Note: the PDK is modified. The flow below ran on IHP SG13G2 with a modified .lib file, in which the cells' delays, pin capacitances and power were randomly rescaled. The results are therefore not those of the original IHP SG13G2. The other PDK files (.lef, .gds, wire RC) are unchanged.

File: src/rtl/flop_array_pkg.sv
// flop_array_pkg: default parameters and the registered read-response type for flop_array_rf
package flop_array_pkg;
    localparam int DEF_DATA_W = 8;
    localparam int DEF_ADDR_W = 3;
    localparam int DEF_DATA_N = 8;
    localparam int DEF_RD_P   = 2;
    localparam int DEF_ERR_W  = 4;
    localparam int RESP_DATA_W = 64;
    typedef struct packed {
        logic                   valid;
        logic                   err;
        logic [RESP_DATA_W-1:0] data;
    } rd_resp_t;
endpackage

File: src/rtl/flop_array_rd_port.sv
// flop_array_rd_port: one read port, entry mux plus registered {valid, err, data} response
module flop_array_rd_port
    import flop_array_pkg::*;
#(
    parameter int DATA_W = DEF_DATA_W,
    parameter int ADDR_W = DEF_ADDR_W,
    parameter int DATA_N = DEF_DATA_N
) (
    input  logic              clk,
    input  logic              resetn,
    input  logic              rd,
    input  logic [ADDR_W-1:0] raddr,
    input  logic [DATA_N-1:0] valid,
    input  logic [DATA_W-1:0] mem [DATA_N],
    input  logic              byp,
    input  logic [DATA_W-1:0] wdata,
    output logic [DATA_W-1:0] rdata,
    output logic              rvalid,
    output logic              rerr,
    output logic              err_nxt
);
    localparam logic [ADDR_W:0] N = (ADDR_W+1)'(DATA_N);
    rd_resp_t resp_d, resp_q;
    logic hit;
    always_comb begin
        hit = ({1'b0, raddr} < N) && valid[raddr];
        resp_d = '0;
        resp_d.valid = rd && (byp || hit);
        resp_d.err = rd && !(byp || hit);
        resp_d.data = !resp_d.valid ? '0 : RESP_DATA_W'(byp ? wdata : mem[raddr]);
    end
    always_ff @(posedge clk) begin
        resp_q <= resetn ? resp_d : '0;
    end
    assign rvalid  = resp_q.valid;
    assign rerr    = resp_q.err;
    assign rdata   = resp_q.data[DATA_W-1:0];
    assign err_nxt = resp_d.err;
    a_excl: assert property (@(posedge clk) !(resp_q.valid && resp_q.err));
    a_zero: assert property (@(posedge clk) !resp_q.valid |-> resp_q.data == '0);
endmodule

File: src/rtl/flop_array_rf.sv
// flop_array_rf: flop-based register file with valid bits, RD_P read ports and error counting
// FLOP_ARRAY_BYPASS_EN forwards same-cycle write data to matching read ports.
module flop_array_rf
    import flop_array_pkg::*;
#(
    parameter int DATA_W = DEF_DATA_W,
    parameter int ADDR_W = DEF_ADDR_W,
    parameter int DATA_N = DEF_DATA_N,
    parameter int RD_P   = DEF_RD_P,
    parameter int ERR_W  = DEF_ERR_W
) (
    input  logic                           clk,
    input  logic                           resetn,
    input  logic                           wr,
    input  logic [ADDR_W-1:0]              waddr,
    input  logic [DATA_W-1:0]              wdata,
    input  logic                           inv,
    input  logic [ADDR_W-1:0]              iaddr,
    input  logic                           flush,
    input  logic [RD_P-1:0]                rd,
    input  logic [RD_P-1:0][ADDR_W-1:0]    raddr,
    output logic [RD_P-1:0][DATA_W-1:0]    rdata,
    output logic [RD_P-1:0]                rvalid,
    output logic [RD_P-1:0]                rerr,
    output logic                           werr,
    output logic [ERR_W-1:0]               err_cnt
);
    localparam logic [ADDR_W:0]  N       = (ADDR_W+1)'(DATA_N);
    localparam logic [ERR_W-1:0] CNT_MAX = '1;
    logic [DATA_W-1:0] mem [DATA_N];
    logic [DATA_N-1:0] valid;
    logic [RD_P-1:0]   byp;
    logic [RD_P-1:0]   rerr_nxt;
    logic              w_ok;
    logic              werr_nxt;
    logic [31:0]       cnt_sum;
    assign w_ok     = wr && ({1'b0, waddr} < N);
    assign werr_nxt = wr && !w_ok;
`ifdef FLOP_ARRAY_BYPASS_EN
    always_comb begin
        for (int p = 0; p < RD_P; p++)
            byp[p] = w_ok && (raddr[p] == waddr);
    end
`else
    assign byp = '0;
`endif
    always_ff @(posedge clk) begin
        if (w_ok) mem[waddr] <= wdata;
    end
    // a write to an entry wins over a same-cycle inv or flush
    always_ff @(posedge clk) begin
        if (!resetn) valid <= '0;
        else
            for (int i = 0; i < DATA_N; i++)
                if (w_ok && waddr == ADDR_W'(i)) valid[i] <= 1'b1;
                else if ((inv && iaddr == ADDR_W'(i)) || flush) valid[i] <= 1'b0;
    end
    always_comb begin
        cnt_sum = 32'(err_cnt) + 32'($countones({rerr_nxt, werr_nxt}));
    end
    always_ff @(posedge clk) begin
        werr    <= resetn && werr_nxt;
        err_cnt <= !resetn ? '0 : (cnt_sum > 32'(CNT_MAX)) ? CNT_MAX : cnt_sum[ERR_W-1:0];
    end
    for (genvar p = 0; p < RD_P; p++) begin : g_rd
        flop_array_rd_port #(.DATA_W(DATA_W), .ADDR_W(ADDR_W), .DATA_N(DATA_N)) u_rd (
            .clk     (clk),
            .resetn  (resetn),
            .rd      (rd[p]),
            .raddr   (raddr[p]),
            .valid   (valid),
            .mem     (mem),
            .byp     (byp[p]),
            .wdata   (wdata),
            .rdata   (rdata[p]),
            .rvalid  (rvalid[p]),
            .rerr    (rerr[p]),
            .err_nxt (rerr_nxt[p])
        );
    end
    a_cnt_mono: assert property (@(posedge clk) resetn |=> err_cnt >= $past(err_cnt));
endmodule

File: config.mk
export PLATFORM = ihp-sg13g2
export DESIGN_NAME = flop_array_rf
export DESIGN_NICKNAME = d
export VERILOG_FILES = /design/src/rtl/flop_array_pkg.sv /design/src/rtl/flop_array_rd_port.sv /design/src/rtl/flop_array_rf.sv
export SDC_FILE = /design/constraint.sdc
export NUM_CORES = 1
export LEC_CHECK = 0
export ABC_AREA = 1
export BUFFER_PORTS_ARGS = -buffer_cell sg13g2_buf_2
export CAP_MARGIN = 20
export CORE_MARGIN = 20
export CORE_UTILIZATION = 50
export CTS_CLUSTER_DIAMETER = 60
export DETAILED_ROUTE_END_ITERATION = 16
export LIB_FILES = /design/modified/sg13g2_stdcell_typ_1p20V_25C.lib
export PLACE_DENSITY = 0.71
export SYNTH_ARGS = -nofsm -noshare
export SYNTH_HDL_FRONTEND = slang
export SYNTH_SLANG_ARGS = --single-unit
File: constraint.sdc
create_clock -name clk -period 0.9 [get_ports clk]
set_input_delay 0 -clock clk [delete_from_list [all_inputs] [get_ports clk]]
set_output_delay 0 -clock clk [all_outputs]
set_load 0.1 [all_outputs]
File: ihp-sg13g2_excerpts/config.mk
# Excerpt of ihp-sg13g2/config.mk
# The design's config.mk overrides what is set with ?=.
export DONT_USE_CELLS += \
sg13g2_lgcp_1 \
sg13g2_sighold \
sg13g2_slgcp_1 \
sg13g2_dfrbp_2
export IO_PLACER_V ?= Metal2
export IO_PLACER_H ?= Metal3
export CORE_MARGIN ?= 17.5
export PLACE_DENSITY ?= 0.65
export MIN_ROUTING_LAYER    ?= Metal2
export MAX_ROUTING_LAYER    ?= Metal5
File: ihp-sg13g2_excerpts/tech.lef
# Excerpt of ihp-sg13g2/lef/sg13g2_tech.lef
LAYER Metal1
  TYPE ROUTING ;
  DIRECTION HORIZONTAL ;
  PITCH 0.42 ;
  WIDTH 0.16 ;
END Metal1
LAYER Metal2
  TYPE ROUTING ;
  DIRECTION VERTICAL ;
  PITCH 0.48 ;
  WIDTH 0.20 ;
END Metal2
LAYER Metal3
  TYPE ROUTING ;
  DIRECTION HORIZONTAL ;
  PITCH 0.42 ;
  WIDTH 0.20 ;
END Metal3
LAYER Metal4
  TYPE ROUTING ;
  DIRECTION VERTICAL ;
  PITCH 0.48 ;
  WIDTH 0.20 ;
END Metal4
LAYER Metal5
  TYPE ROUTING ;
  DIRECTION HORIZONTAL ;
  PITCH 0.42 ;
  WIDTH 0.20 ;
END Metal5
# Excerpt of ihp-sg13g2/lef/sg13g2_stdcell.lef
SITE CoreSite
  CLASS CORE ;
  SIZE 0.48 BY 3.78 ;
END CoreSite
File: ihp-sg13g2_excerpts/setRC.tcl
# Excerpt of ihp-sg13g2/setRC.tcl
# Resistance in kohm and capacitance in pF, per um of wire. Final timing uses extracted values instead.
set_layer_rc -layer Metal2 -resistance 2.53519E-03 -capacitance 1.69121E-04
set_layer_rc -layer Metal3 -resistance 1.54329E-03 -capacitance 1.82832E-04
set_layer_rc -layer Metal4 -resistance 6.31424E-04 -capacitance 1.66454E-04
set_layer_rc -layer Metal5 -resistance 6.84051E-04 -capacitance 8.57431E-05
set_wire_rc -signal -resistance 2.07259E-03 -capacitance 1.73072E-04
set_wire_rc -clock -resistance 2.48603E-03 -capacitance 1.44812E-04
File: ihp-sg13g2_excerpts/modified/cells.lib
/* modified .lib (not the original values) */
/* An excerpt, not the whole library; the values are the modified ones that the flow read. It holds,
   for a selection of cell families, the type with the most instances after synthesis of the first
   run. It also covers part of the worst setup path after synthesis of the first run. Some of that
   path's arcs have their delay table, with only the index points near the path's slews and loads.
   Of an arc's conditions, only those that set its delay on the path are kept. Further tables are
   examples, with their first few index points only. Other cells, attributes and tables are omitted.
   */
/* /design/modified/sg13g2_stdcell_typ_1p20V_25C.lib (modified) */
library (sg13g2_stdcell_typ_1p20V_25C) {
  delay_model : table_lookup;
  capacitive_load_unit (1,pf);
  leakage_power_unit : "1pW";
  time_unit : "1ns";
  voltage_unit : "1V";
  nom_voltage : 1.2;
  power_lut_template (POWER_7x7ds1) {
    variable_1 : input_transition_time;
    variable_2 : total_output_net_capacitance;
  }
  lu_table_template (TIMING_DELAY_7x7ds1) {
    variable_1 : input_net_transition;
    variable_2 : total_output_net_capacitance;
  }
  power_lut_template (passive_POWER_7x1ds1) {
    variable_1 : input_transition_time;
  }
  cell (sg13g2_a21o_1) {
    area : 12.7008;
    pin (X) {
      direction : "output";
      function : "((A1*A2)+B1)";
      timing () {
        related_pin : "A2";
        timing_sense : positive_unate;
        timing_type : combinational;
        when : "!B1";
        cell_fall (TIMING_DELAY_7x7ds1) {
          index_1 ("0.0186, 0.0966");
          index_2 ("0.001, 0.0234");
          values ( \
            "0.0904977, 0.14853", \
            "0.118624, 0.177248" \
          );
        }
      }
    }
    pin (A1) {
      direction : "input";
      capacitance : 0.00230994;
    }
    pin (A2) {
      direction : "input";
      capacitance : 0.00238624;
    }
    pin (B1) {
      direction : "input";
      capacitance : 0.00223689;
    }
  }
  cell (sg13g2_a21oi_1) {
    area : 9.072;
    cell_leakage_power : 58.3833;
    pin (Y) {
      direction : "output";
      function : "!((A1*A2)+B1)";
    }
    pin (A1) {
      direction : "input";
      capacitance : 0.00256183;
    }
    pin (A2) {
      direction : "input";
      capacitance : 0.00259207;
    }
    pin (B1) {
      direction : "input";
      capacitance : 0.00244655;
    }
  }
  cell (sg13g2_buf_1) {
    area : 7.2576;
    cell_leakage_power : 81.6346;
    pin (X) {
      direction : "output";
      function : "A";
      timing () {
        related_pin : "A";
        timing_sense : positive_unate;
        timing_type : combinational;
        cell_rise (TIMING_DELAY_7x7ds1) {
          index_1 ("0.0186, 0.0966");
          index_2 ("0.001, 0.0234, 0.039");
          values ( \
            "0.0323056, 0.0749548, 0.103279", \
            "0.0539333, 0.0969982, 0.125369" \
          );
        }
      }
    }
    pin (A) {
      direction : "input";
      capacitance : 0.00181071;
    }
  }
  cell (sg13g2_dfrbpq_1) {
    area : 48.9888;
    cell_leakage_power : 214.417;
    pin (Q) {
      direction : "output";
      function : "IQ";
      timing () {
        related_pin : "CLK";
        timing_sense : non_unate;
        timing_type : rising_edge;
        cell_rise (TIMING_DELAY_7x7ds1) {
          index_1 ("0.0186, 0.0966, 0.174");
          index_2 ("0.039, 0.0648, 0.108");
          values ( \
            "0.158923, 0.202045, 0.27377", \
            "0.18188, 0.224788, 0.29656", \
            "0.197203, 0.240103, 0.311854" \
          );
        }
      }
    }
    pin (CLK) {
      direction : "input";
      capacitance : 0.00243732;
      internal_power () {
        rise_power (passive_POWER_7x1ds1) {
          index_1 ("0.0186, 0.0966, 0.174");
          values ( \
            "0.0119305, 0.0115133, 0.0115419" \
          );
        }
      }
    }
    pin (D) {
      direction : "input";
      capacitance : 0.00124927;
    }
    pin (RESET_B) {
      direction : "input";
      capacitance : 0.00447626;
    }
    ff (IQ,IQN) {
      clear : "RESET_B'";
      clocked_on : "CLK";
      next_state : "D";
    }
  }
  cell (sg13g2_inv_1) {
    area : 5.4432;
    cell_leakage_power : 30.2415;
    pin (Y) {
      direction : "output";
      function : "!(A)";
    }
    pin (A) {
      direction : "input";
      capacitance : 0.00318287;
    }
  }
  cell (sg13g2_inv_2) {
    area : 7.2576;
    pin (Y) {
      direction : "output";
      function : "!(A)";
      timing () {
        related_pin : "A";
        timing_sense : negative_unate;
        timing_type : combinational;
        cell_fall (TIMING_DELAY_7x7ds1) {
          index_1 ("0.0186, 0.0966");
          index_2 ("0.001, 0.0468");
          values ( \
            "0.0169567, 0.0702336", \
            "0.0335337, 0.114904" \
          );
        }
      }
    }
    pin (A) {
      direction : "input";
      capacitance : 0.00629912;
    }
  }
  cell (sg13g2_nand2_1) {
    area : 7.2576;
    cell_leakage_power : 57.6844;
    pin (Y) {
      direction : "output";
      function : "!(A*B)";
      timing () {
        related_pin : "A";
        timing_sense : negative_unate;
        timing_type : combinational;
        cell_rise (TIMING_DELAY_7x7ds1) {
          index_1 ("0.0186, 0.0966");
          index_2 ("0.001, 0.0234");
          values ( \
            "0.0152211, 0.0581964", \
            "0.0292828, 0.0867737" \
          );
        }
      }
      timing () {
        related_pin : "B";
        timing_sense : negative_unate;
        timing_type : combinational;
        cell_fall (TIMING_DELAY_7x7ds1) {
          index_1 ("0.0186, 0.0966, 0.174");
          index_2 ("0.001, 0.0234");
          values ( \
            "0.0234908, 0.0858773", \
            "0.0399952, 0.11059", \
            "0.0495607, 0.131561" \
          );
        }
      }
      internal_power () {
        related_pin : "B";
        rise_power (POWER_7x7ds1) {
          index_1 ("0.0186, 0.0966");
          index_2 ("0.001, 0.0234, 0.039");
          values ( \
            "0.00251278, 0.00270283, 0.00267104", \
            "0.00231626, 0.00252747, 0.00253417" \
          );
        }
      }
    }
    pin (A) {
      direction : "input";
      capacitance : 0.00213559;
    }
    pin (B) {
      direction : "input";
      capacitance : 0.00220381;
    }
  }
  cell (sg13g2_nand2_2) {
    area : 10.8864;
    pin (Y) {
      direction : "output";
      function : "!(A*B)";
      timing () {
        related_pin : "A";
        timing_sense : negative_unate;
        timing_type : combinational;
        cell_rise (TIMING_DELAY_7x7ds1) {
          index_1 ("0.0186, 0.0966, 0.174");
          index_2 ("0.001, 0.0468");
          values ( \
            "0.013698, 0.0580844", \
            "0.0261112, 0.0866658", \
            "0.0321089, 0.109185" \
          );
        }
      }
    }
    pin (A) {
      direction : "input";
      capacitance : 0.0041378;
    }
    pin (B) {
      direction : "input";
      capacitance : 0.00422772;
    }
  }
  cell (sg13g2_nand3_1) {
    area : 9.072;
    pin (Y) {
      direction : "output";
      function : "!(A*B*C)";
      timing () {
        related_pin : "B";
        timing_sense : negative_unate;
        timing_type : combinational;
        cell_fall (TIMING_DELAY_7x7ds1) {
          index_1 ("0.174, 0.3294");
          index_2 ("0.001, 0.0234, 0.039");
          values ( \
            "0.0646127, 0.170589, 0.234308", \
            "0.0800931, 0.206713, 0.275379" \
          );
        }
      }
    }
    pin (A) {
      direction : "input";
      capacitance : 0.00213103;
    }
    pin (B) {
      direction : "input";
      capacitance : 0.00222702;
    }
    pin (C) {
      direction : "input";
      capacitance : 0.00220459;
    }
  }
  cell (sg13g2_nor2_1) {
    area : 7.2576;
    cell_leakage_power : 55.5587;
    pin (Y) {
      direction : "output";
      function : "!(A+B)";
      timing () {
        related_pin : "A";
        timing_sense : negative_unate;
        timing_type : combinational;
        cell_rise (TIMING_DELAY_7x7ds1) {
          index_1 ("0.0186, 0.0966");
          index_2 ("0.001, 0.0234, 0.039");
          values ( \
            "0.0327194, 0.134875, 0.204903", \
            "0.0511763, 0.159151, 0.229414" \
          );
        }
      }
    }
    pin (A) {
      direction : "input";
      capacitance : 0.00288865;
    }
    pin (B) {
      direction : "input";
      capacitance : 0.00277311;
    }
  }
  cell (sg13g2_o21ai_1) {
    area : 9.072;
    cell_leakage_power : 96.2464;
    pin (Y) {
      direction : "output";
      function : "!((A1+A2)*B1)";
      timing () {
        related_pin : "A1";
        timing_sense : negative_unate;
        timing_type : combinational;
        cell_rise (TIMING_DELAY_7x7ds1) {
          index_1 ("0.0186, 0.0966");
          index_2 ("0.001, 0.0234, 0.039");
          values ( \
            "0.0501311, 0.16772, 0.248238", \
            "0.0715112, 0.192024, 0.272754" \
          );
        }
      }
      internal_power () {
        related_pin : "B1";
        rise_power (POWER_7x7ds1) {
          index_1 ("0.0186, 0.0966");
          index_2 ("0.001, 0.0234, 0.039");
          values ( \
            "0.00170888, 0.00222709, 0.0022194", \
            "0.00155412, 0.00198893, 0.00202825" \
          );
        }
      }
    }
    pin (A1) {
      direction : "input";
      capacitance : 0.00340527;
    }
    pin (A2) {
      direction : "input";
      capacitance : 0.00337401;
    }
    pin (B1) {
      direction : "input";
      capacitance : 0.00324173;
    }
  }
  cell (sg13g2_tiehi) {
    area : 7.2576;
    cell_leakage_power : 27.8717;
    pin (L_HI) {
      direction : "output";
      function : "1";
    }
  }
}
(results with the modified .lib)
# The excerpt's cells in the synthesized netlist of the first run
# cell_type n total_area_um2
set synth_cells_by_type {}
lappend synth_cells_by_type {nand2_1 193 1400.7}
lappend synth_cells_by_type {o21ai_1 128 1161.2}
lappend synth_cells_by_type {dfrbpq_1 96 4702.9}
lappend synth_cells_by_type {inv_1 67 364.7}
lappend synth_cells_by_type {nand3_1 60 544.3}
lappend synth_cells_by_type {buf_1 40 290.3}
lappend synth_cells_by_type {nor2_1 37 268.5}
lappend synth_cells_by_type {a21oi_1 16 145.2}
lappend synth_cells_by_type {nand2_2 12 130.6}
lappend synth_cells_by_type {a21o_1 9 114.3}
lappend synth_cells_by_type {inv_2 4 29.0}
lappend synth_cells_by_type {tiehi 1 7.3}
lappend synth_cells_by_type {{other types (13)} 25 401.0}
lappend synth_cells_by_type {{all cells} 688 9560.1}

# Slew, load and delay along the worst setup path after synthesis of the first run
# No wires, ideal clock.
dict set report synth_launch {
  path_type {reg2reg}
  launch_clock_arrival_ns 0.0000
}
# cell_type arc edges in_slew_ns load_pF arc_delay_ns
set synth_path_arcs {}
lappend synth_path_arcs {dfrbpq_1 {CLK -> Q} {rise -> rise} 0.0000 0.1056 0.2643}
lappend synth_path_arcs {nand3_1 {B -> Y} {rise -> fall} 0.2594 0.0107 0.1238}
lappend synth_path_arcs {a21o_1 {A2 -> X} {fall -> fall} 0.0926 0.0021 0.1201}
lappend synth_path_arcs {nand2_1 {A -> Y} {fall -> rise} 0.0230 0.0023 0.0185}
lappend synth_path_arcs {nand2_1 {B -> Y} {rise -> fall} 0.0216 0.0041 0.0327}
lappend synth_path_arcs {nand2_2 {A -> Y} {fall -> rise} 0.0277 0.0064 0.0206}
lappend synth_path_arcs {inv_2 {A -> Y} {rise -> fall} 0.0205 0.0013 0.0177}
dict set report synth_path_end {
  arrival_time_ns 0.5976
  t_required_ns 0.8318
  setup_slack_ns 0.2341
}

(results with the modified .lib)
==> results of run 1 <==
==> final cells by class <==
cell class / count / area share
multi-input combinational: 468 / 0.351
timing repair buffer: 108 / 0.0830
clock buffer: 17 / 0.0353
tie: 97 / 0.0634
sequential: 96 / 0.423
inverter: 76 / 0.0438
==> cell families (layout without fill, tap and decap cells) <==
| logic type | Yosys count | after routing | share of synthesized area |
|---|---|---|---|
| DFF | 96 | 96 | 0.492 |
| AOI/OAI and AO/OA | 153 | 153 | 0.149 |
| other | 2 | 97 | 0.00152 |
| and+or+nand+nor | 315 | 315 | 0.259 |
| buffers and inverters | 122 | 201 | 0.0987 |
==> cells in the final DEF, fill, tap and decap left out, types with 2 or more instances in the layout <==
cell type / Yosys / layout
inv_8: 2 / 2
a21oi_1: 16 / 16
dlygate4sd3_1: 0 / 5
nand4_1: 2 / 2
buf_1: 40 / 52
inv_1: 67 / 67
nor2_1: 37 / 37
nand2_2: 12 / 12
inv_4: 2 / 2
dfrbpq_1: 96 / 96
nor2b_1: 4 / 4
nand3_1: 60 / 60
a21o_1: 9 / 9
inv_2: 4 / 4
buf_8: 2 / 16
nand2b_1: 4 / 4
o21ai_1: 128 / 128
buf_2: 0 / 51
tiehi: 1 / 96
nand2_1: 193 / 193
==> metal layers <==
layer / wire length [um] / up-vias / track usage / part of all wire
Metal1: - / 2523 / - / -
Metal2: 9240 / 2105 / 0.190 / 0.48
Metal3: 9280 / 129 / 0.143 / 0.48
Metal5: 18 / - / 0 / 0.00094
Metal4: 603 / 3 / 0 / 0.032
==> power groups by stage <==
stage | Combinational, mW | Sequential, mW | Clock [mW]
finish | 1.44 | 7.30 | 2.49
global route | 1.60 | 7.34 | 2.70
CTS | 1.41 | 7.29 | 2.54
detailed placement | 1.39 | 7.33 | 0
global placement | 1.36 | 7.31 | 0
floorplan | 0.959 | 7.33 | 0
==> per-stage QoR <==
step	power [mW]	cells	utilization	worst slack (ns)	hold WS, ns
floorplan	8.29	783	-	0.234	0.0561
CTS	11.3	861	0.608	0.199	0.00862
global route	11.6	862	0.609	0.143	0.0225
global placement	8.67	840	0.583	0.232	0.116
finish	11.2	862	0.609	0.198	0.0240
detailed placement	8.72	840	0.583	0.198	0.118
==> worst reg2reg max path: stages, from the launching register on <==
cell and delay, ns:
dfrbpq_1 0.12, nand2_1 0.03, nand2_2 0.03, nand2_2 0.02, nand3_1 0.07, nand2_2 0.04, nand2_2 0.03, dlygate4sd3_1 0.24
nor2_1 0.05
==> registers in the layout (all words and copies together), names as in the netlist <==
| name | flops |
|---|---|
| err_cnt | 4 |
| valid | 8 |
| g_rd.u_rd.rerr | 2 |
| g_rd.u_rd.rvalid | 2 |
| g_rd.u_rd.rdata | 16 |
| mem | 64 |
==> how the worst min path moves through the flow <==
stage                  start                        endpoint  slack [ns]  depth (start not counted)
floorplan              rd[0]    g_rd[0].u_rd.rerr$_SDFF_PN0_        0.06                          2
global placement       rd[0]    g_rd[0].u_rd.rerr$_SDFF_PN0_        0.12                          3
detailed placement     rd[0]    g_rd[0].u_rd.rerr$_SDFF_PN0_        0.12                          3
CTS                 raddr[4]  g_rd[1].u_rd.rvalid$_SDFF_PN0_       0.009                          5
global route        waddr[2]               mem[43]$_DFFE_PP_        0.02                          4
finish              waddr[2]               mem[43]$_DFFE_PP_        0.02                          4
==> repair_timing <==
item,4_1_cts,5_1_grt
endpoints found under the hold margin,8,1
hold buffers,4,1
endpoints found under the setup margin,0,0
gates resized for setup,0,0
setup buffers,0,0
==> impl_metrics.json, run 1 <==
{
  "status": "complete, but fails checks",
  "violations": "fanout limit",
  "critPathTopFamily": "simple AND/OR/NAND/NOR gates",
  "cp-endpoint": "g_rd[0].u_rd.rerr$_SDFF_PN0_",
  "wl_um": 19100,
  "synth_area_mm2": 0.00956,
  "syn_inst": 688,
  "ys_ff_latch": 96,
  "switching_share": 0.186,
  "slowest_stage": "dlygate4sd3_1",
  "die_width_um": 178,
  "cts_htree_levels": 4,
  "drc": 0,
  "layout-drive-gt1-share": 0.106,
  "vias_per_cell": 5.52,
  "path_buf_inv": 1,
  "synth_top_area_frac": 0.492,
  "end_kind": "register",
  "area_growth_pct": 16.2,
  "grt_max_degree": 17,
  "clock_sinks": 96,
  "p_leak_nw": 253,
  "path_common_cell": "nand2_2",
  "p_per_area_mw_per_mm2": 1010,
  "clk_latency_ns": 0.19,
  "io_buffers": 50,
  "worstMarginPinSlew_ns": 0.223,
  "netlist_top_cells_count": "nand2_1, o21ai_1, dfrbpq_1",
  "synth_cell_types": 25,
  "synth-main-ff-cell": "dfrbpq_1",
  "p_seq_frac": 0.650,
  "post-route-period-util": 0.780,
  "regArea_mm2": 0.00470,
  "setup_viol": 0,
  "start_util": 0.525,
  "finalCriticalPeriod_ns": 0.702,
  "p_clk_frac": 0.222,
  "power_frac_comb": 0.128,
  "cp-startpoint": "valid[5]$_SDFFE_PN0P_",
  "syn_area_per_cell_um2": 13.9,
  "r2r_cells": 8,
  "synth.most_common_cell": "nand2_1",
  "drv_fanout": 1,
  "taps": 0,
  "cp_max_fo": 3,
  "io_pins": 52,
  "yosysSeqAreaShare": 0.492,
  "die-area_mm2": 0.0318,
  "diodes": 0,
  "multi_input_area_mm2": 0.00390,
  "hpwl_um": 15500,
  "critPathRequiredTime_ns": 1.02,
  "grt_pass1_vias": 4800,
  "yosys_warnings": 1,
  "path_cells": "nand2_1, nand2_2, nand2_2, nand3_1, nand2_2, nand2_2, dlygate4sd3_1, nor2_1",
  "grt_pass1_wl_um": 29900,
  "cts_made_buffers": 17,
  "synth.area.top_cells": "dfrbpq_1, nand2_1, o21ai_1, nand3_1, inv_1",
  "dr.pass1.iters": 5,
  "path_depth": 8,
  "slew_headroom": 0.911,
  "fillerInstances": 1012,
  "place_area_mm2": 0.0106,
  "drtAntennaViolNets": 0,
  "max_stage_delay_ns": 0.24,
  "critPathLaunchType": "register",
  "cts_tree": "built",
  "rrSetupSlack_ns": 0.20,
  "r2r_end": "g_rd[0].u_rd.rerr$_SDFF_PN0_",
  "clock_tree.buffer_depth": 2,
  "clock-root-buffer": "buf_4",
  "num_rows": 35,
  "yosysTopAreaCell": "dfrbpq_1",
  "grt_usage": 0.0822,
  "path_clk_slew_ns": 0.02,
  "r2r-start": "valid[5]$_SDFFE_PN0P_",
  "fin_tns_setup_ns": 0,
  "drv_slew": 0,
  "timing.fmax_mhz": 1420,
  "intPower_mw": 9.14,
  "maxCapViolCount": 0,
  "coreArea_mm2": 0.0182,
  "grt_overflow": 0,
  "gp_congestion": 0.488,
  "die-height_um": 178,
  "antenna_found_initial": 0,
  "via_count": 4760,
  "hp-class": "input port to register",
  "rsz0062_at_grt": "false",
  "wl_per_cell_um": 22.2,
  "cp.arrival_ns": 0.82,
  "first_iter_violations": 274,
  "fin_area_mm2": 0.0111,
  "finClkSkew_ns": 0.00402,
  "max-vdd-ir-drop_v": 0.0224,
  "finalHoldViolCount": 0,
  "netSwitchingPower_mw": 2.08,
  "worstSetupPathType": "register to register",
  "nets": 891
}
Power figures use the tool's default switching activity.
==> run 2, diff against run 1 <==
- clock period: 0.9 -> 0.8 ns (I/O delays scaled with it)
(results with the modified .lib)
==> impl_metrics.json, run 2 (synthesis results as in run 1) <==
{
  "finalCriticalPeriod_ns": 0.726,
  "violations": "fanout limit",
  "r2r-start": "valid[4]$_SDFFE_PN0P_",
  "critPathRequiredTime_ns": 0.92,
  "rrSetupSlack_ns": 0.07,
  "cts_tree": "built",
  "worstSetupPathType": "register to register",
  "multi_input_area_mm2": 0.00390,
  "die_width_um": 178,
  "area_growth_pct": 16.3,
  "nets": 893,
  "slowest_stage": "dlygate4sd3_1",
  "grt_pass1_vias": 4838,
  "p_per_area_mw_per_mm2": 1140,
  "status": "complete, but fails checks",
  "start_util": 0.525,
  "hp-class": "input port to register",
  "drv_fanout": 1,
  "path_clk_slew_ns": 0.02,
  "slew_headroom": 0.903,
  "drc": 0,
  "coreArea_mm2": 0.0182,
  "layout-drive-gt1-share": 0.105,
  "io_pins": 52,
  "maxCapViolCount": 0,
  "critPathLaunchType": "register",
  "grt_max_degree": 17,
  "p_leak_nw": 253,
  "switching_share": 0.187,
  "dr.pass1.iters": 4,
  "clock-root-buffer": "buf_4",
  "cts_resized": 0,
  "grt_overflow": 0,
  "first_iter_violations": 261,
  "hpwl_um": 15800,
  "top_register": "mem",
  "num_rows": 35,
  "grt_usage": 0.0842,
  "largest_register_ffs": 64,
  "cp-endpoint": "g_rd[1].u_rd.rerr$_SDFF_PN0_",
  "cts_htree_levels": 4,
  "fin_area_mm2": 0.0111,
  "end_kind": "register",
  "clk_latency_ns": 0.19,
  "drv_slew": 0,
  "wl_um": 19600,
  "regArea_mm2": 0.00470,
  "worstMarginPinSlew_ns": 0.242,
  "cp-startpoint": "valid[4]$_SDFFE_PN0P_",
  "io_buffers": 50,
  "cp.arrival_ns": 0.84,
  "place_area_mm2": 0.0106,
  "drtAntennaViolNets": 0,
  "setup_viol": 0,
  "cp_max_fo": 3,
  "vias_per_cell": 5.64,
  "finClkSkew_ns": 0.00327,
  "clock_sinks": 96,
  "die-height_um": 178,
  "worstHoldStart": "raddr[4]",
  "grt_pass1_wl_um": 30400,
  "timing.fmax_mhz": 1380,
  "r2r_end": "g_rd[1].u_rd.rerr$_SDFF_PN0_",
  "path_common_cell": "nand2_1",
  "p_seq_frac": 0.649,
  "diodes": 0,
  "max-vdd-ir-drop_v": 0.0406,
  "power_frac_comb": 0.128,
  "path_cells": "inv_1, nand2_1, nand3_1, nand2_1, nand2_1, nand2_2, nor2_2, dlygate4sd3_1, inv_1, nor2_1",
  "max_stage_delay_ns": 0.25,
  "die-area_mm2": 0.0318,
  "p_clk_frac": 0.222,
  "final_cell_mix": "nand2_1, o21ai_1, dfrbpq_1, tiehi, inv_1",
  "netSwitchingPower_mw": 2.37,
  "intPower_mw": 10.3,
  "gp_congestion": 0.488,
  "antenna_found_initial": 0,
  "rsz0062_at_grt": "false",
  "via_count": 4875,
  "finalHoldViolCount": 0,
  "clock_tree.buffer_depth": 2,
  "cts_made_buffers": 17,
  "post-route-period-util": 0.907,
  "taps": 0,
  "r2r_cells": 10,
  "wl_per_cell_um": 22.7,
  "final_common_cell": "nand2_1",
  "fillerInstances": 1001,
  "fin_tns_setup_ns": 0
}
run 2: cell types whose count changed in the layout (fill, tap and decap cells not counted), sizes merged:
cell | before | now
buf | 120 | 122
run 2: through the flow:
stage | util | power (mW) | cells | hold WS, ns | setup WS (ns)
2_1_floorplan | - | 9.32 | 783 | 0.0561 | 0.134
3_3_place_gp | 0.584 | 9.75 | 842 | 0.115 | 0.136
3_5_place_dp | 0.584 | 9.82 | 842 | 0.117 | 0.107
4_1_cts | 0.610 | 12.7 | 864 | 0.00145 | 0.0954
5_1_grt | 0.610 | 13.1 | 864 | 0.0142 | 0.0125
6_report | 0.610 | 12.7 | 864 | 0.0157 | 0.0742
run 2: area by class of cell:
cell class                      count  area share
Timing Repair Buffer              110      0.0842
Multi-Input combinational cell    468       0.351
Sequential cell                    96       0.423
Clock buffer                       17      0.0352
Tie cell                           97      0.0633
Inverter                           76      0.0437
run 2: power groups by stage:
stage / clock network (mW) / registers, mW / logic [mW]
4_1_cts: 2.87 / 8.21 / 1.60
3_3_place_gp: 0 / 8.23 / 1.52
3_5_place_dp: 0 / 8.25 / 1.57
2_1_floorplan: 0 / 8.24 / 1.08
5_1_grt: 3.02 / 8.27 / 1.81
6_report: 2.81 / 8.22 / 1.62
run 2: metal layers:
layer,global-route usage,up-vias,wire length (um)
Metal5,0,-,12
Metal4,0.00201,4,833
Metal2,0.194,2168,9220
Metal3,0.146,175,9540
Metal1,-,2528,-
run 2: how the worst min path moves through the flow:
stage	end	slack, ns	cells past startpoint
2_1_floorplan	g_rd[0].u_rd.rerr$_SDFF_PN0_	0.06	2
3_3_place_gp	g_rd[0].u_rd.rerr$_SDFF_PN0_	0.11	3
3_5_place_dp	g_rd[0].u_rd.rerr$_SDFF_PN0_	0.12	3
4_1_cts	g_rd[1].u_rd.rvalid$_SDFF_PN0_	0.001	5
5_1_grt	g_rd[1].u_rd.rvalid$_SDFF_PN0_	0.01	5
6_report	g_rd[1].u_rd.rvalid$_SDFF_PN0_	0.02	5
run 2: what timing repair did:
| action | CTS | global route |
|---|---|---|
| hold buffers | 5 | 0 |
| setup buffers | 0 | 0 |
| hold endpoints to repair | 8 | 0 |
run 2: worst max-delay path, delay by kind of cell, from the launching register on:
family        cells  cell delay (ns)
buf+inv           3             0.32
simple gates      7             0.23
flops             1             0.11
==> run 3, diff against run 2 <==
- PLACE_DENSITY: 0.71 -> default
- PLACE_DENSITY_LB_ADDON: default -> 0.08
(results with the modified .lib)
==> impl_metrics.json, run 3 (synthesis results as in run 1) <==
{
  "place_area_mm2": 0.0106,
  "io_pins": 52,
  "p_seq_frac": 0.651,
  "r2r_end": "g_rd[0].u_rd.rerr$_SDFF_PN0_",
  "grt_usage": 0.0864,
  "postCtsHoldBufs": 5,
  "die-height_um": 178,
  "intPower_mw": 10.3,
  "clk_latency_ns": 0.19,
  "gp_congestion": 0.508,
  "drv_fanout": 1,
  "antenna_found_initial": 0,
  "switching_share": 0.186,
  "slew_headroom": 0.900,
  "worstMarginPinSlew_ns": 0.250,
  "setup_viol": 0,
  "holdWs_ns": 0.0281,
  "critPathLaunchType": "register",
  "finalCriticalPeriod_ns": 0.698,
  "largest_register_ffs": 64,
  "vias_per_cell": 5.58,
  "cts_htree_levels": 4,
  "first_iter_violations": 231,
  "hpwl_um": 15800,
  "final_common_cell": "nand2_1",
  "via_count": 4808,
  "dp_slack_ns": 0.0994,
  "final_cell_mix": "nand2_1, o21ai_1, dfrbpq_1, tiehi, inv_1",
  "p_leak_nw": 254,
  "rrSetupSlack_ns": 0.10,
  "clock_tree.buffer_depth": 2,
  "whs_path_depth": 4,
  "wl_per_cell_um": 22.8,
  "top_register": "mem",
  "nets": 891,
  "coreArea_mm2": 0.0182,
  "worstSetupPathType": "register to register",
  "status": "complete, but fails checks",
  "io_buffers": 50,
  "drc": 0,
  "min_delay_worst_endpoint": "g_rd[0].u_rd.rdata[1]$_SDFF_PN0_",
  "fin_area_mm2": 0.0111,
  "timing.fmax_mhz": 1430,
  "diodes": 0,
  "area_growth_pct": 16.2,
  "grt_overflow": 0,
  "setup_slack_ns": 0.102,
  "end_kind": "register",
  "clock_sinks": 96,
  "grt_pass1_wl_um": 31200,
  "start_util": 0.525,
  "layout-drive-gt1-share": 0.107,
  "postCtsSetupBuffers": 0,
  "post-route-period-util": 0.873,
  "power_frac_comb": 0.127,
  "path_clk_slew_ns": 0.02,
  "max-vdd-ir-drop_v": 0.0133,
  "clock-root-buffer": "buf_4",
  "dr.pass1.iters": 4,
  "violations": "fanout limit",
  "drv_slew": 0,
  "netSwitchingPower_mw": 2.36,
  "fin_cells": 862,
  "finalHoldViolCount": 0,
  "p_total_mw": 12.6,
  "finClkSkew_ns": 0.00379,
  "critPathRequiredTime_ns": 0.92,
  "grt_pass1_vias": 4975,
  "p_per_area_mw_per_mm2": 1140,
  "taps": 0,
  "fin_tns_setup_ns": 0,
  "rsz0062_at_grt": "false",
  "fin_util": 0.609,
  "cts_resized": 0,
  "worstHoldStart": "raddr[1]",
  "die-area_mm2": 0.0318,
  "cts_made_buffers": 17,
  "cp.arrival_ns": 0.81,
  "grt_max_degree": 17,
  "r2r-start": "valid[0]$_SDFFE_PN0P_",
  "cts_tree": "built",
  "hp-class": "input port to register",
  "cp_max_fo": 2,
  "p_clk_frac": 0.223,
  "r2r_cells": 8,
  "wl_um": 19600,
  "drtAntennaViolNets": 0,
  "die_width_um": 178,
  "num_rows": 35,
  "maxCapViolCount": 0,
  "dp_cells": 840
}
## run 3: cell count changes in the layout (fill, tap and decap cells not counted), sizes merged
| cell | delta |
|---|---|
| buf | -2 |
## run 3: layer usage
layer | vias to the layer above | track usage | wire length, um
Metal5 | - | 0 | 108
Metal4 | 10 | 0.00100 | 682
Metal3 | 141 | 0.153 | 9660
Metal2 | 2138 | 0.196 | 9170
Metal1 | 2519 | - | -
## run 3: critical path, cell delays in order (launching register included)
cell and delay (ns):
dfrbpq_1 0.11, inv_1 0.04, nand2_1 0.03, nand3_1 0.03, nand3_1 0.07, nand2_2 0.04
nand2_2 0.03, dlygate4sd3_1 0.24, nor2_1 0.04
## run 3: cell type report
cell class              instances  area (um2)
clock buffers                  17         392
repair buffers                108         924
fillers                      1011        7120
inverters                      76         486
flip-flops and latches         96        4700
multi-input cells             468        3900
tie cells                      97         704
## run 3: worst max-delay path by stage
stage | startpoint | end | slack, ns | depth (start not counted)
final | valid[0]$_SDFFE_PN0P_ | g_rd[0].u_rd.rerr$_SDFF_PN0_ | 0.10 | 8
after global routing | valid[7]$_SDFFE_PN0P_ | err_cnt[0]$_SDFF_PN0_ | 0.02 | 13
after CTS | valid[4]$_SDFFE_PN0P_ | g_rd[0].u_rd.rerr$_SDFF_PN0_ | 0.11 | 8
after detailed placement | raddr[2] | g_rd[0].u_rd.rdata[7]$_SDFF_PN0_ | 0.1 | 9
after global placement | raddr[2] | g_rd[0].u_rd.rdata[4]$_SDFF_PN0_ | 0.14 | 9
after floorplan | err_cnt[0]$_SDFF_PN0_ | err_cnt[0]$_SDFF_PN0_ | 0.13 | 6
## run 3: power groups by stage
| stage | Clock, mW | Sequential, mW | Combinational [mW] |
|---|---|---|---|
| after floorplan | 0 | 8.24 | 1.08 |
| after global placement | 0 | 8.24 | 1.52 |
| after detailed placement | 0 | 8.27 | 1.55 |
| after CTS | 2.89 | 8.23 | 1.58 |
| after global routing | 3.06 | 8.27 | 1.80 |
| final | 2.82 | 8.23 | 1.60 |
